$ cat src/rtl/evt_rx_tracker_if.sv
`default_nettype none
// ---------------------------------------------------------------------------
// evt_rx_tracker_if : channel pulses, read-out handshake and tracker status
// Revision: 1.0
// ---------------------------------------------------------------------------
interface evt_rx_tracker_if #(
  parameter int N_CH  = 16,
  parameter int CNT_W = 16
) ();
  logic [N_CH-1:0]       din;
  logic [N_CH-1:0]       ch_en;
  logic                  evt_done;
  logic [N_CH*CNT_W-1:0] evt_rx;
  logic [CNT_W-1:0]      evt_tx;
  logic                  need_read;
  logic [N_CH-1:0]       ovf;
  logic                  underrun;
  logic                  stall;
  logic [N_CH-1:0]       stall_mask;

  modport master (
    output din, ch_en, evt_done,
    input  evt_rx, evt_tx, need_read, ovf, underrun, stall, stall_mask
  );

  modport slave (
    input  din, ch_en, evt_done,
    output evt_rx, evt_tx, need_read, ovf, underrun, stall, stall_mask
  );
endinterface
`default_nettype wire

$ cat src/rtl/evt_rx_tracker.sv
`default_nettype none
// ---------------------------------------------------------------------------
// evt_rx_tracker : per-channel event counting, need_read, overflow and stall
// Revision: 1.0
// ---------------------------------------------------------------------------
module evt_rx_tracker #(
  parameter int N_CH    = 16,
  parameter int CNT_W   = 16,
  parameter int DEPTH   = 8,
  parameter int TIMEOUT = 1024
) (
  input  logic              clk,
  input  logic              reset,
  evt_rx_tracker_if.slave   bus
);

  localparam int               TMR_W     = $clog2(TIMEOUT);
  localparam logic [CNT_W-1:0] ONE       = CNT_W'(1);
  localparam logic [CNT_W-1:0] DEPTH_C   = CNT_W'(DEPTH);
  localparam logic [TMR_W-1:0] TIMER_MAX = TMR_W'(TIMEOUT - 1);

  typedef enum logic [1:0] {
    ST_IDLE  = 2'd0,
    ST_WAIT  = 2'd1,
    ST_STALL = 2'd2
  } state_t;

  logic [N_CH-1:0][CNT_W-1:0] rx_q, rx_d, occ_d;
  logic [CNT_W-1:0]           tx_q, tx_d;
  logic [N_CH-1:0]            nz_d, ovf_q, ovf_d;
  logic                       need_q, need_d;
  logic                       underrun_q, underrun_d;
  logic                       partial;
  state_t                     state_q, state_d;
  logic [TMR_W-1:0]           timer_q, timer_d;
  logic                       stall_q, stall_d;
  logic [N_CH-1:0]            mask_q, mask_d;

  // Everything below works on next-state counters so need_read moves on the
  // same edge as the counter update that causes it.
  assign tx_d = (bus.evt_done && need_q) ? tx_q + ONE : tx_q;

  for (genvar i = 0; i < N_CH; i++) begin : g_ch
    assign rx_d[i]  = (bus.din[i] && bus.ch_en[i]) ? rx_q[i] + ONE : rx_q[i];
    assign occ_d[i] = rx_d[i] - tx_d;
    assign nz_d[i]  = |occ_d[i];
    assign ovf_d[i] = ovf_q[i] | (bus.ch_en[i] && (occ_d[i] > DEPTH_C));
  end

  assign need_d     = (|bus.ch_en) && (&(nz_d | ~bus.ch_en));
  assign underrun_d = underrun_q | (bus.evt_done && !need_q);
  assign partial    = (|(nz_d & bus.ch_en)) && !need_d;

  always_comb begin
    state_d = state_q;
    timer_d = timer_q;
    stall_d = stall_q;
    mask_d  = mask_q;
    case (state_q)
      ST_IDLE: begin
        if (partial) begin
          state_d = ST_WAIT;
          timer_d = '0;
        end
      end
      ST_WAIT: begin
        if (!partial) begin
          state_d = ST_IDLE;
        end else if (timer_q == TIMER_MAX) begin
          state_d = ST_STALL;
          stall_d = 1'b1;
          mask_d  = bus.ch_en & ~nz_d;
        end else begin
          timer_d = timer_q + TMR_W'(1);
        end
      end
      ST_STALL: begin
        if (need_d) begin
          state_d = ST_IDLE;
          stall_d = 1'b0;
          mask_d  = '0;
        end
      end
      default: state_d = ST_IDLE;
    endcase
  end

  always_ff @(posedge clk) begin
    if (reset) begin
      rx_q       <= '0;
      tx_q       <= '0;
      need_q     <= 1'b0;
      ovf_q      <= '0;
      underrun_q <= 1'b0;
      state_q    <= ST_IDLE;
      timer_q    <= '0;
      stall_q    <= 1'b0;
      mask_q     <= '0;
    end else begin
      rx_q       <= rx_d;
      tx_q       <= tx_d;
      need_q     <= need_d;
      ovf_q      <= ovf_d;
      underrun_q <= underrun_d;
      state_q    <= state_d;
      timer_q    <= timer_d;
      stall_q    <= stall_d;
      mask_q     <= mask_d;
    end
  end

  assign bus.evt_rx     = rx_q;
  assign bus.evt_tx     = tx_q;
  assign bus.need_read  = need_q;
  assign bus.ovf        = ovf_q;
  assign bus.underrun   = underrun_q;
  assign bus.stall      = stall_q;
  assign bus.stall_mask = mask_q;

endmodule
`default_nettype wire

$ cat src/flat_wrapper.sv
// flat-port wrapper written by rule: the top's interface ports become plain ports
module evt_rx_tracker_flat 
#(
  parameter int N_CH    = 16,
  parameter int CNT_W   = 16,
  parameter int DEPTH   = 8,
  parameter int TIMEOUT = 1024
)
  (clk, reset, bus_din, bus_ch_en, bus_evt_done, bus_evt_rx, bus_evt_tx, bus_need_read, bus_ovf, bus_underrun, bus_stall, bus_stall_mask);
  evt_rx_tracker_if #(.N_CH(N_CH), .CNT_W(CNT_W)) bus_i ();
  input  logic clk;
  input  logic reset;
  input wire logic [$bits(bus_i.din)-1:0] bus_din;
  input wire logic [$bits(bus_i.ch_en)-1:0] bus_ch_en;
  input wire logic [$bits(bus_i.evt_done)-1:0] bus_evt_done;
  output wire logic [$bits(bus_i.evt_rx)-1:0] bus_evt_rx;
  output wire logic [$bits(bus_i.evt_tx)-1:0] bus_evt_tx;
  output wire logic [$bits(bus_i.need_read)-1:0] bus_need_read;
  output wire logic [$bits(bus_i.ovf)-1:0] bus_ovf;
  output wire logic [$bits(bus_i.underrun)-1:0] bus_underrun;
  output wire logic [$bits(bus_i.stall)-1:0] bus_stall;
  output wire logic [$bits(bus_i.stall_mask)-1:0] bus_stall_mask;
  assign bus_i.din = bus_din;
  assign bus_i.ch_en = bus_ch_en;
  assign bus_i.evt_done = bus_evt_done;
  assign bus_evt_rx = bus_i.evt_rx;
  assign bus_evt_tx = bus_i.evt_tx;
  assign bus_need_read = bus_i.need_read;
  assign bus_ovf = bus_i.ovf;
  assign bus_underrun = bus_i.underrun;
  assign bus_stall = bus_i.stall;
  assign bus_stall_mask = bus_i.stall_mask;
  evt_rx_tracker #(.N_CH(N_CH), .CNT_W(CNT_W), .DEPTH(DEPTH), .TIMEOUT(TIMEOUT)) u_core (.clk(clk), .reset(reset), .bus(bus_i));
endmodule
$ cat config.mk
export PLATFORM = asap7
export DESIGN_NAME = evt_rx_tracker_flat
export DESIGN_NICKNAME = d
export VERILOG_FILES = /design/src/rtl/evt_rx_tracker_if.sv /design/src/rtl/evt_rx_tracker.sv /design/src/flat_wrapper.sv
export SDC_FILE = /design/constraint.sdc
export NUM_CORES = 1
export LEC_CHECK = 0
export BUFFER_PORTS_ARGS = -buffer_cell BUFx4_ASAP7_75t_R
export CAP_MARGIN = 20
export CORE_ASPECT_RATIO = 0.5
export CORE_UTILIZATION = 45
export CORNER = BC
export CTS_CLUSTER_SIZE = 16
export DETAILED_ROUTE_END_ITERATION = 12
export GPL_TIMING_DRIVEN = 0
export PLACE_DENSITY = 0.76
export SLEW_MARGIN = 20
export SYNTH_ARGS = -nofsm -noshare
export SYNTH_HDL_FRONTEND = slang
export SYNTH_SLANG_ARGS = --single-unit
$ cat constraint.sdc
# times in ps, capacitances in fF
create_clock -name clk -period 510 [get_ports clk]
set_input_delay 25.5 -clock clk [delete_from_list [all_inputs] [get_ports clk]]
set_output_delay 25.5 -clock clk [all_outputs]
set_load 0.5 [all_outputs]
==> impl_metrics.yaml, run 1 <==
clock_network:
  clk_pin_slew_ps: 13
  cts_tree: "done"
  clk_latency_ps: 70
  numCtsBuffers: 23
  clk_path_buf_depth: 3
  clock_sinks: 319
  htree_levels: 1
  root_buffer: "BUFx16f"
hold_path:
  hp-start: "bus_din[14]"
  whs_endpoint: "u_core.bus.evt_rx[225]"
  min_path_cells: 4
  hold_class: "input pin to flop"
critical_path:
  reg2regPathDepth: 20
  reg2reg_slack_ps: -91
  r2r-end: "u_core.bus.stall_mask[4]"
  required_ps: 566
  worstSetupStartpoint: "u_core.bus.need_read"
  crit_arrival_ps: 657
  path_class: "flop to flop"
  critPathMaxFanout: 10
  start_kind: "flop"
  cp-end-kind: "flop"
  worstReg2RegStart: "u_core.bus.need_read"
synthesis:
  synth_xor_area_frac: 0.1897
  synth_fp_nets: 4429
  synth_area_leader_cell: "DFFHQNx1"
  ys_types: 44
  async_reset_ff_frac: 0
  synth_commonest_cells: "XNOR2x2 (574), AND2x2 (382), INVx1 (381)"
  synth_fa_ha_area_frac: 0.03215
  syn_avg_cell_area_um2: 0.1198
  synth_compound_area_frac: 0.2104
  synth_cells: 4394
  synth_comb_area_leader: "simple AND/OR/NAND/NOR gates"
  synth_area_leaders: "DFFHQNx1 (18%), XNOR2x2 (17%), AND2x2 (6.3%), NAND2x1 (3.8%), OA21x2 (3.7%)"
  synth_top_area_frac: 0.1767
  synth-simple-area-share: 0.3292
  yosysWarnings: 1
  synthFlopType: "DFFHQNx1"
  ys_seq_elements: 319
  ys_seq_area_frac: 0.1767
  synth_most_common_cell: "XNOR2x2"
  synth_area_um2: 526.6
routing:
  dr.first_iter.drc_count: 1182
  ant_nets: 0
  drt-pass1-iter-count: 5
  vias_per_cell: 9.349
  post_drt_wl_per_cell_um: 3.878
  wl_mm: 19.88
  num_vias: 47930
  drcViolationCount: 0
floorplanning:
  rows: 89
  die_w_um: 50.38
  io_pins: 342
  die_height_um: 26.19
  die_area_mm2: 0.001319
  core_area_mm2: 0.001161
  initial_core_util: 0.4534
final_layout:
  area_growth_pct: 13.70
  drive_gt1_frac: 0.4958
  final_util: 0.5155
  fillers: 5599
  diodes: 0
  fin_nets: 4939
timing:
  layout_setup_ws_ps: -90.83
  fin_crit_ps: 600.8
  setup_violations: 30
  slew_headroom: 0.6689
  rsz0062_at_grt: "true"
  fin_tns_setup_ps: -2450
  fin_crit_sh: 1.178
  fin_worst_skew_ps: 8.783
  hold_viol_final: 0
  fmax_mhz: 1664
  finalMaxSlewViolations: 0
  tightest_slew_ps: 106.0
  holdWs_ps: 8.472
pwr:
  powerDensity_mw_per_mm2: 5866
  p_leak_uw: 0.4942
  max-vdd-ir-drop_mv: 3.181
  p_total_uw: 3512
global_route:
  grt_max_degree: 17
  use_m3: 0.3455
  grt_pass1_wl_mm: 26.58
  grt_util_m4: 0.1148
  grtUsagem2: 0.3185
  top_usage_layer: "M3"
  grt_pass1_vias: 40820
  grtUsageTotal: 0.1714
  gr-total-overflow: 0
placement:
  io_buffers: 339
  gp_congestion: 0.6983
  hpwl_mm: 15.09
  pre_cts_ws_ps: -157.3
flow_run:
  drv_cap: 0
outcome:
  status: "finished with violations"
  violations: "setup timing"
## worst max-delay path, cell delays in order (launching register included)
cell and delay (ps):
DFFHQNx2 45, OR2x2 30, OR5x1 36, BUFx3 23, AND3x4 29, BUFx4f 25, BUFx4f 27, NOR2x1 18
OA31x2 26, OA21x2 20, XNOR2x2 21, AND5x1 32, AND5x1 32, AND4x2 34, OAI22x1 10, OR5x1 33
OR5x1 48, AND2x4 23, AOI21x1 18, BUFx3 21, AO21x2 15
## logic make-up (layout without fill, tap and decap cells)
family          count (synthesis)  in the layout
compound gates                910            910
flops                         319            319
fa+ha+maj                     129            129
simple gates                 1827           1827
buf+inv                       587           1096
xor+xnor                      622            622
## flip-flops by register name, summed over array words and instances (netlist names)
name and flops:
u_core.bus.stall 1, u_core.bus.evt_tx 16, u_core.bus.stall_mask 16, u_core.bus.ovf 16, u_core.bus.underrun 1, u_core.bus.need_read 1, u_core.bus.evt_rx 256, u_core.state_q 2
u_core.timer_q 10
## per-layer routing
metal | wire length [um] | part of all wire
M4 | 3818 | 0.19
M5 | 1173 | 0.059
M2 | 5517 | 0.28
M6 | 205 | 0.010
M3 | 9164 | 0.46
M7 | 0 | 0
## through the flow
step	instance area (um^2)	std cells
after floorplan	527.6	4394
after global placement	568.7	4956
after detailed placement	568.7	4956
after CTS	596.5	5114
after global routing	598.7	5126
final	598.7	5126
## timing repair
item,CTS,global route
hold endpoints to repair,17,0
gates resized for setup,162,23
pin swaps,71,27
hold buffers,20,0
setup buffers,110,15
gates cloned,5,0
setup endpoints to repair,31,30
## worst max path at each step
stage | to | slack, ps | cells past startpoint
2_1_floorplan | u_core.bus.stall_mask[10] | -29 | 20
3_3_place_gp | u_core.bus.stall_mask[12] | -158 | 22
5_1_grt | u_core.bus.stall_mask[10] | -90 | 21
6_report | u_core.bus.stall_mask[4] | -91 | 20
3_5_place_dp | u_core.bus.stall_mask[7] | -157 | 22
4_1_cts | u_core.bus.stall_mask[4] | -73 | 22
## report_power, final
part	total (uW)	internal, uW	switching [uW]	leakage, uW
Sequential	984	968	16.0	0.0526
Combinational	1570	862	710	0.431
Clock	956	580	377	0.0102
Total	3510	2410	1100	0.494
## layout make-up
type	count	area, um^2	share of cell area
Multi-Input combinational cell	3488	404.0	0.6747
Sequential cell	319	93.06	0.1554
Timing Repair Buffer	489	49.25	0.08226
Buffer	202	19.46	0.03251
Inverter	381	16.68	0.02786
Clock buffer	24	9.783	0.01634
Tap cell	223	6.503	0.01086
## layout by cell type (no fill, tap or decap), types with 39 or more instances in the layout
cell type | Yosys | routed
OA21x2 | 193 | 193
XOR2x2 | 39 | 39
AOI21x1 | 68 | 68
NOR3x1 | 46 | 45
AND5x1 | 56 | 49
OAI21x1 | 79 | 79
AO21x1 | 221 | 218
AND2x2 | 382 | 378
OR3x1 | 203 | 203
BUFx6f | 5 | 66
DFFHQNx1 | 319 | 316
OA211x2 | 89 | 89
NAND2x1 | 226 | 219
OR4x1 | 144 | 141
OR2x2 | 160 | 159
MAJx2 | 129 | 129
XNOR2x2 | 574 | 574
OR5x1 | 67 | 65
BUFx2 | 165 | 141
BUFx4 | 0 | 339
AND4x1 | 96 | 91
AND3x1 | 184 | 180
NOR2x1 | 219 | 215
BUFx3 | 36 | 124
INVx1 | 381 | 380
Note: power is estimated with default switching activity, not from simulation.
==> inputs of run 2 (changes only) <==
--- a/config.mk
+++ b/config.mk
@@ -5,15 +5,16 @@
 export SDC_FILE = /design/constraint.sdc
 export NUM_CORES = 1
 export LEC_CHECK = 0
-export BUFFER_PORTS_ARGS = -buffer_cell BUFx4_ASAP7_75t_R
 export CAP_MARGIN = 20
 export CORE_ASPECT_RATIO = 0.5
+export CORE_MARGIN = 1.2
 export CORE_UTILIZATION = 45
 export CORNER = BC
 export CTS_CLUSTER_SIZE = 16
 export DETAILED_ROUTE_END_ITERATION = 12
+export DONT_BUFFER_PORTS = 1
 export GPL_TIMING_DRIVEN = 0
-export PLACE_DENSITY = 0.76
+export PLACE_DENSITY = 0.73
 export SLEW_MARGIN = 20
 export SYNTH_ARGS = -nofsm -noshare
 export SYNTH_HDL_FRONTEND = slang
==> constraint.sdc (replaced) <==
# times in ps, capacitances in fF
create_clock -name clk -period 510 [get_ports clk]
set_input_delay 102 -clock clk [delete_from_list [all_inputs] [get_ports clk]]
set_output_delay 102 -clock clk [all_outputs]
set_load 0.5 [all_outputs]
==> run 2 against run 1 <==
  * The flow still finishes with violations (setup timing)
  * Global-route usage fell by 0.50 points
  * Flip-flop and latch count did not move
  * Via count fell by 3.3%
  * Maximum frequency fell by 1.5%
  * Critical path depth did not move
  * Clock skew rose by 1.1 ps
  * Largest power group unchanged
  * Setup slack got worse by 9.2 ps
  * Sequential power barely moved
  * Sequential share of layout area rose by 1.0 points
  * Combinational power fell by 4%
==> impl_metrics.yaml, run 2 (synthesis results as in run 1) <==
critical_path:
  worstPathCellList: "BUFx2, OR3x1, OR4x1, XNOR2x2, BUFx3, BUFx2, MAJx2, OA21x2, XNOR2x2, AND5x1, AND5x1, AND5x1, AND4x1, NOR2x1, OR5x1, OR5x2, AND2x4, AOI21x1, BUFx3, AO21x2"
  path_delay_family: "simple AND/OR/NAND/NOR gates"
  required_ps: 566
  crit_arrival_ps: 667
  path_class: "flop to flop"
  critPathMaxFanout: 10
  start_kind: "flop"
  critical-path-max-stage-delay_ps: 48
  worst_path_max_delay_cell: "OR5x2"
  cp.buffers_inverters: 4
  cp-end-kind: "flop"
  cpMostUsedCell: "AND5x1"
pwr:
  swShare: 0.3136
  powerDensity_mw_per_mm2: 6160
  max-vdd-ir-drop_mv: 3.417
  pwr-share-comb: 0.438
  p_leak_uw: 0.4583
  p_switching_uw: 1083
  p_seq_frac: 0.285
  power_frac_clock: 0.277
  p_int_uw: 2371
final_layout:
  drive_gt1_frac: 0.4535
  largest_reg_flops: 256
  fin_nets: 4574
  fillers: 5626
  layout_commonest_cell: "XNOR2x2"
  diodes: 0
  area_growth_pct: 6.532
  final_cell_mix: "XNOR2x2 (574), INVx1 (380), AND2x2 (378)"
  regArea_um2: 93.05
  multi_input_area_um2: 402.9
  final_util: 0.4830
placement:
  io_buffers: 0
  hpwl_mm: 15.03
  gp_congestion: 0.7095
clock_network:
  cts_tree: "done"
  hold_buffers: 0
  clk_latency_ps: 71
  clock_sinks: 319
  clk_path_buf_depth: 3
  htree_levels: 1
  root_buffer: "BUFx16f"
  numCtsBuffers: 23
  clk_pin_slew_ps: 12
floorplanning:
  die_w_um: 50.78
  die_area_mm2: 0.001350
  die_height_um: 26.59
  rows: 89
  io_pins: 342
  core_area_mm2: 0.001161
  initial_core_util: 0.4534
timing:
  hold_viol_final: 0
  slew_headroom: 0.6915
  rsz0062_at_grt: "true"
  fin_tns_setup_ps: -2677
  fin_crit_sh: 1.196
  tightest_slew_ps: 98.73
  fin_crit_ps: 610.1
  setup_violations: 30
  fmax_mhz: 1639
  finalMaxSlewViolations: 0
  layout_setup_ws_ps: -100.1
  fin_worst_skew_ps: 9.872
  holdWs_ps: 37.25
routing:
  num_vias: 46360
  drt-pass1-iter-count: 5
  wl_mm: 19.89
  drcViolationCount: 0
  wl_m4_mm: 3.708
  dr.first_iter.drc_count: 1180
  wl_m3_mm: 9.010
  wl_m2_mm: 5.558
  ant_nets: 0
  vias_per_cell: 9.738
  post_drt_wl_per_cell_um: 4.178
global_route:
  grt_max_degree: 17
  grtUsageTotal: 0.1665
  grt_pass1_vias: 39010
  grt_pass1_wl_mm: 26.34
  gr-total-overflow: 0
outcome:
  violations: "setup timing"
  status: "finished with violations"
flow_run:
  drv_cap: 0
hold_path:
  hold_class: "input pin to flop"
## run 2: layout make-up
| class | count | share of cell area |
|---|---|---|
| multi-input combinational | 3488 | 0.7182 |
| sequential | 319 | 0.1659 |
| buffer | 204 | 0.03563 |
| inverter | 381 | 0.02989 |
| timing repair buffer | 122 | 0.02137 |
| clock buffer | 24 | 0.01744 |
| tap | 223 | 0.01159 |
## run 2: stage by stage
step	instance area, um^2	std cells	total power, uW	setup WS [ps]
after floorplan	528.2	4394	2310	-48.48
after global placement	534.7	4617	2449	-180.8
after detailed placement	534.7	4617	2461	-179.3
after CTS	558.8	4742	3411	-74.29
after global routing	561.0	4761	3495	-97.94
final	561.0	4761	3455	-100.1
## run 2: layer usage
metal	share of wire	up-vias	GRT usage
M1	-	15660	-
M6	0.0081	11	0.008782
M4	0.19	1085	0.1033
M5	0.071	90	0.06598
M2	0.28	24570	0.3100
M3	0.45	4947	0.3309
M7	0.0015	-	0.001914
## run 2: what timing repair did
item                                    CTS  global route
pin swaps                                51            19
endpoints found under the setup margin   34            30
setup buffers                           100            18
cloned                                    3             1
hold endpoints to repair                  0             0
gates resized for setup                 139            10
## run 2: power by group through the flow
stage / clock [uW] / combinational [uW] / sequential, uW
after floorplan: 0 / 1300 / 1010
after global placement: 0 / 1430 / 1010
after detailed placement: 0 / 1450 / 1010
after CTS: 947 / 1480 / 985
after global routing: 974 / 1540 / 985
final: 957 / 1510 / 984
## run 2: worst paths after layout
check | depth (start not counted) | slack, ps | from | end
worst max-delay path | 20 | -100 | u_core.bus.evt_tx[3] | u_core.bus.stall_mask[12]
worst min-delay path | 2 | 37 | bus_ch_en[9] | u_core.bus.ovf[9]
worst max register to register | 20 | -100 | u_core.bus.evt_tx[3] | u_core.bus.stall_mask[12]
worst min register to register | 1 | 38 | u_core.bus.ovf[15] | u_core.bus.ovf[15]
## run 2: worst register-to-register path: stages (launching register included)
cell and delay, ps:
DFFHQNx1 40, BUFx2 27, OR3x1 24, OR4x1 38, XNOR2x2 27, BUFx3 27
BUFx2 40, MAJx2 40, OA21x2 17, XNOR2x2 21, AND5x1 30, AND5x1 31
AND5x1 33, AND4x1 28, NOR2x1 9, OR5x1 36, OR5x2 49, AND2x4 24
AOI21x1 21, BUFx3 25, AO21x2 16
==> inputs of run 3 (changes only) <==
--- a/config.mk
+++ b/config.mk
@@ -5,6 +5,7 @@
 export SDC_FILE = /design/constraint.sdc
 export NUM_CORES = 1
 export LEC_CHECK = 0
+export ABC_CLOCK_PERIOD_IN_PS = 510
 export CAP_MARGIN = 20
 export CORE_ASPECT_RATIO = 0.5
 export CORE_MARGIN = 1.2
@@ -15,6 +16,7 @@
 export DONT_BUFFER_PORTS = 1
 export GPL_TIMING_DRIVEN = 0
 export PLACE_DENSITY = 0.73
+export REMOVE_ABC_BUFFERS = 1
 export SLEW_MARGIN = 20
 export SYNTH_ARGS = -nofsm -noshare
 export SYNTH_HDL_FRONTEND = slang
==> run 3 against run 2 <==
  * The flow still finishes with violations (setup timing)
  * Critical path depth is 1 higher
  * Sequential power barely moved
  * Via count shrank 1.3%
  * Clock power rose by 0.8%
  * Maximum frequency is 4.0% higher
  * Combinational power barely moved
  * Register-to-register slack improved by 26 ps
  * Die area did not move
  * Wire length fell by 7.1%
  * Cell area increased by 1.2%
  * Count of clock-buffer cells in the layout is the same
==> impl_metrics.yaml, run 3 (synthesis results as in run 1) <==
routing:
  wl_m4_mm: 3.475
  wl_m2_mm: 5.008
  num_vias: 45780
  drcViolationCount: 0
  wl_mm: 18.49
  dr.first_iter.drc_count: 1120
  post_drt_wl_per_cell_um: 3.885
  vias_per_cell: 9.621
  wl_m3_mm: 8.565
  drt-pass1-iter-count: 4
  ant_nets: 0
global_route:
  grt_max_degree: 71
  grt_pass1_wl_mm: 25.02
  grtUsageTotal: 0.1548
  grt_pass1_vias: 38580
  gr-total-overflow: 0
placement:
  pre_cts_ws_ps: -373.8
  io_buffers: 0
  hpwl_mm: 11.63
  gp_congestion: 0.6381
critical_path:
  cp.buffers_inverters: 5
  start_kind: "input pin"
  crit_arrival_ps: 642
  path_delay_family: "simple AND/OR/NAND/NOR gates"
  worst_path_max_delay_cell: "OR4x2"
  cp-end-kind: "flop"
  path_class: "input pin to flop"
  cpMostUsedCell: "BUFx3"
  critPathMaxFanout: 14
  critical-path-max-stage-delay_ps: 48
  required_ps: 565
  worstPathCellList: "INVx1, OR4x2, BUFx3, OAI21x1, BUFx3, NAND2x2, BUFx3, OAI21x1, AO21x1, OR2x2, AND5x1, AND5x1, AND5x1, AND4x1, NOR2x1, OR5x1, OR5x2, AND2x6, AOI21x1, BUFx3, AO21x2"
final_layout:
  layout_commonest_cell: "XNOR2x2"
  area_growth_pct: 7.850
  drive_gt1_frac: 0.4604
  fin_nets: 4570
  diodes: 0
  final_cell_mix: "XNOR2x2 (583), INVx1 (377), AND2x2 (376)"
  largest_reg_flops: 256
floorplanning:
  die_height_um: 26.59
  initial_core_util: 0.4534
  io_pins: 342
  die_area_mm2: 0.001350
  die_w_um: 50.78
  rows: 89
  core_area_mm2: 0.001161
clock_network:
  clk_pin_slew_ps: 11
  htree_levels: 1
  clock_sinks: 319
  clk_latency_ps: 70
  numCtsBuffers: 23
  cts_tree: "done"
  root_buffer: "BUFx16f"
  hold_buffers: 0
  clk_path_buf_depth: 3
timing:
  fin_crit_ps: 586.5
  tightest_slew_ps: 279.3
  slew_headroom: 0.1273
  setup_violations: 30
  rsz0062_at_grt: "true"
  hold_viol_final: 0
  fin_crit_sh: 1.150
  fin_worst_skew_ps: 7.285
  holdWs_ps: 33.91
  fmax_mhz: 1705
  layout_setup_ws_ps: -76.53
  finalMaxSlewViolations: 0
flow_run:
  drv_cap: 0
hold_path:
  hold_class: "input pin to flop"
pwr:
  powerDensity_mw_per_mm2: 6132
  p_leak_uw: 0.4667
  max-vdd-ir-drop_mv: 3.453
outcome:
  violations: "setup timing"
  status: "finished with violations"
==> run 3: cell types whose count changed in the layout (fill, tap and decap cells not counted), moves of 8 or more <==
cell / before / now
DFFHQNx2: 2 / 14
BUFx4f: 12 / 4
DFFHQNx1: 317 / 302
BUFx3: 129 / 212
XNOR2x2: 574 / 583
AND5x2: 3 / 14
AND5x1: 53 / 42
BUFx2: 116 / 1
==> run 3: area by class of cell <==
class                      instances  area (um^2)
multi-input combinational       3524        411.1
tap                              223        6.503
clock inverter                     1       0.1458
inverter                         381        16.75
timing repair buffer             286        30.33
fill                            5382        593.5
clock buffer                      24        9.783
sequential                       319        93.31
==> run 3: worst paths after layout <==
check / start / end / slack, ps / depth (start not counted)
min: reset / u_core.bus.evt_rx[173] / 34 / 1
min reg2reg: u_core.bus.ovf[15] / u_core.bus.ovf[15] / 37 / 1
max: bus_evt_done / u_core.bus.stall_mask[13] / -77 / 21
max reg2reg: u_core.bus.evt_tx[0] / u_core.bus.stall_mask[13] / -74 / 21
==> run 3: where the power goes <==
part	switching, uW	internal (uW)	leakage, uW	total (uW)
registers	18.1	968	0.0533	986
logic	680	850	0.403	1530
clock network	383	583	0.0103	965
==> run 3: repair_timing <==
action                     in CTS  in global routing
resized for setup             114                 22
setup endpoints to repair      46                 30
pin swaps                     102                 36
setup buffers                 245                 34
cloned                         38                  0
==> run 3: metrics by stage <==
stage | total power [uW] | area (um^2) | instances | TNS, ps | util
after floorplan | 2284 | 510.7 | 4188 | -18045 | -
after global placement | 2411 | 517.2 | 4411 | -87009 | 0.4453
after detailed placement | 2425 | 518.8 | 4416 | -13401 | 0.4467
after CTS | 3428 | 562.9 | 4724 | -1556 | 0.4847
after global routing | 3535 | 567.9 | 4758 | -1988 | 0.4890
final | 3482 | 567.9 | 4758 | -2042 | 0.4890
==> run 3: routing by layer <==
| metal | share of wire | track usage | up-vias |
|---|---|---|---|
| M2 | 0.27 | 0.2959 | 24400 |
| M5 | 0.072 | 0.06001 | 75 |
| M3 | 0.46 | 0.3154 | 4568 |
| M7 | 0.0013 | 0.001415 | - |
| M1 | - | - | 15690 |
| M4 | 0.19 | 0.08239 | 1027 |
| M6 | 0.0048 | 0.002657 | 16 |
==> run 3: worst register-to-register path, stage delays in order, from the launching register on <==
cell	delay [ps]
DFFHQNx2	51
OR2x6	27
BUFx6f	15
OR4x2	49
NAND2x2	20
BUFx6f	18
BUFx3	26
AO22x1	17
OA211x2	22
OA21x2	18
XNOR2x2	20
AND5x1	29
AND5x1	30
AND5x1	32
AND4x1	31
NOR2x1	14
OR5x1	34
OR5x2	45
AND2x6	23
AOI21x1	16
BUFx3	21
AO21x2	15
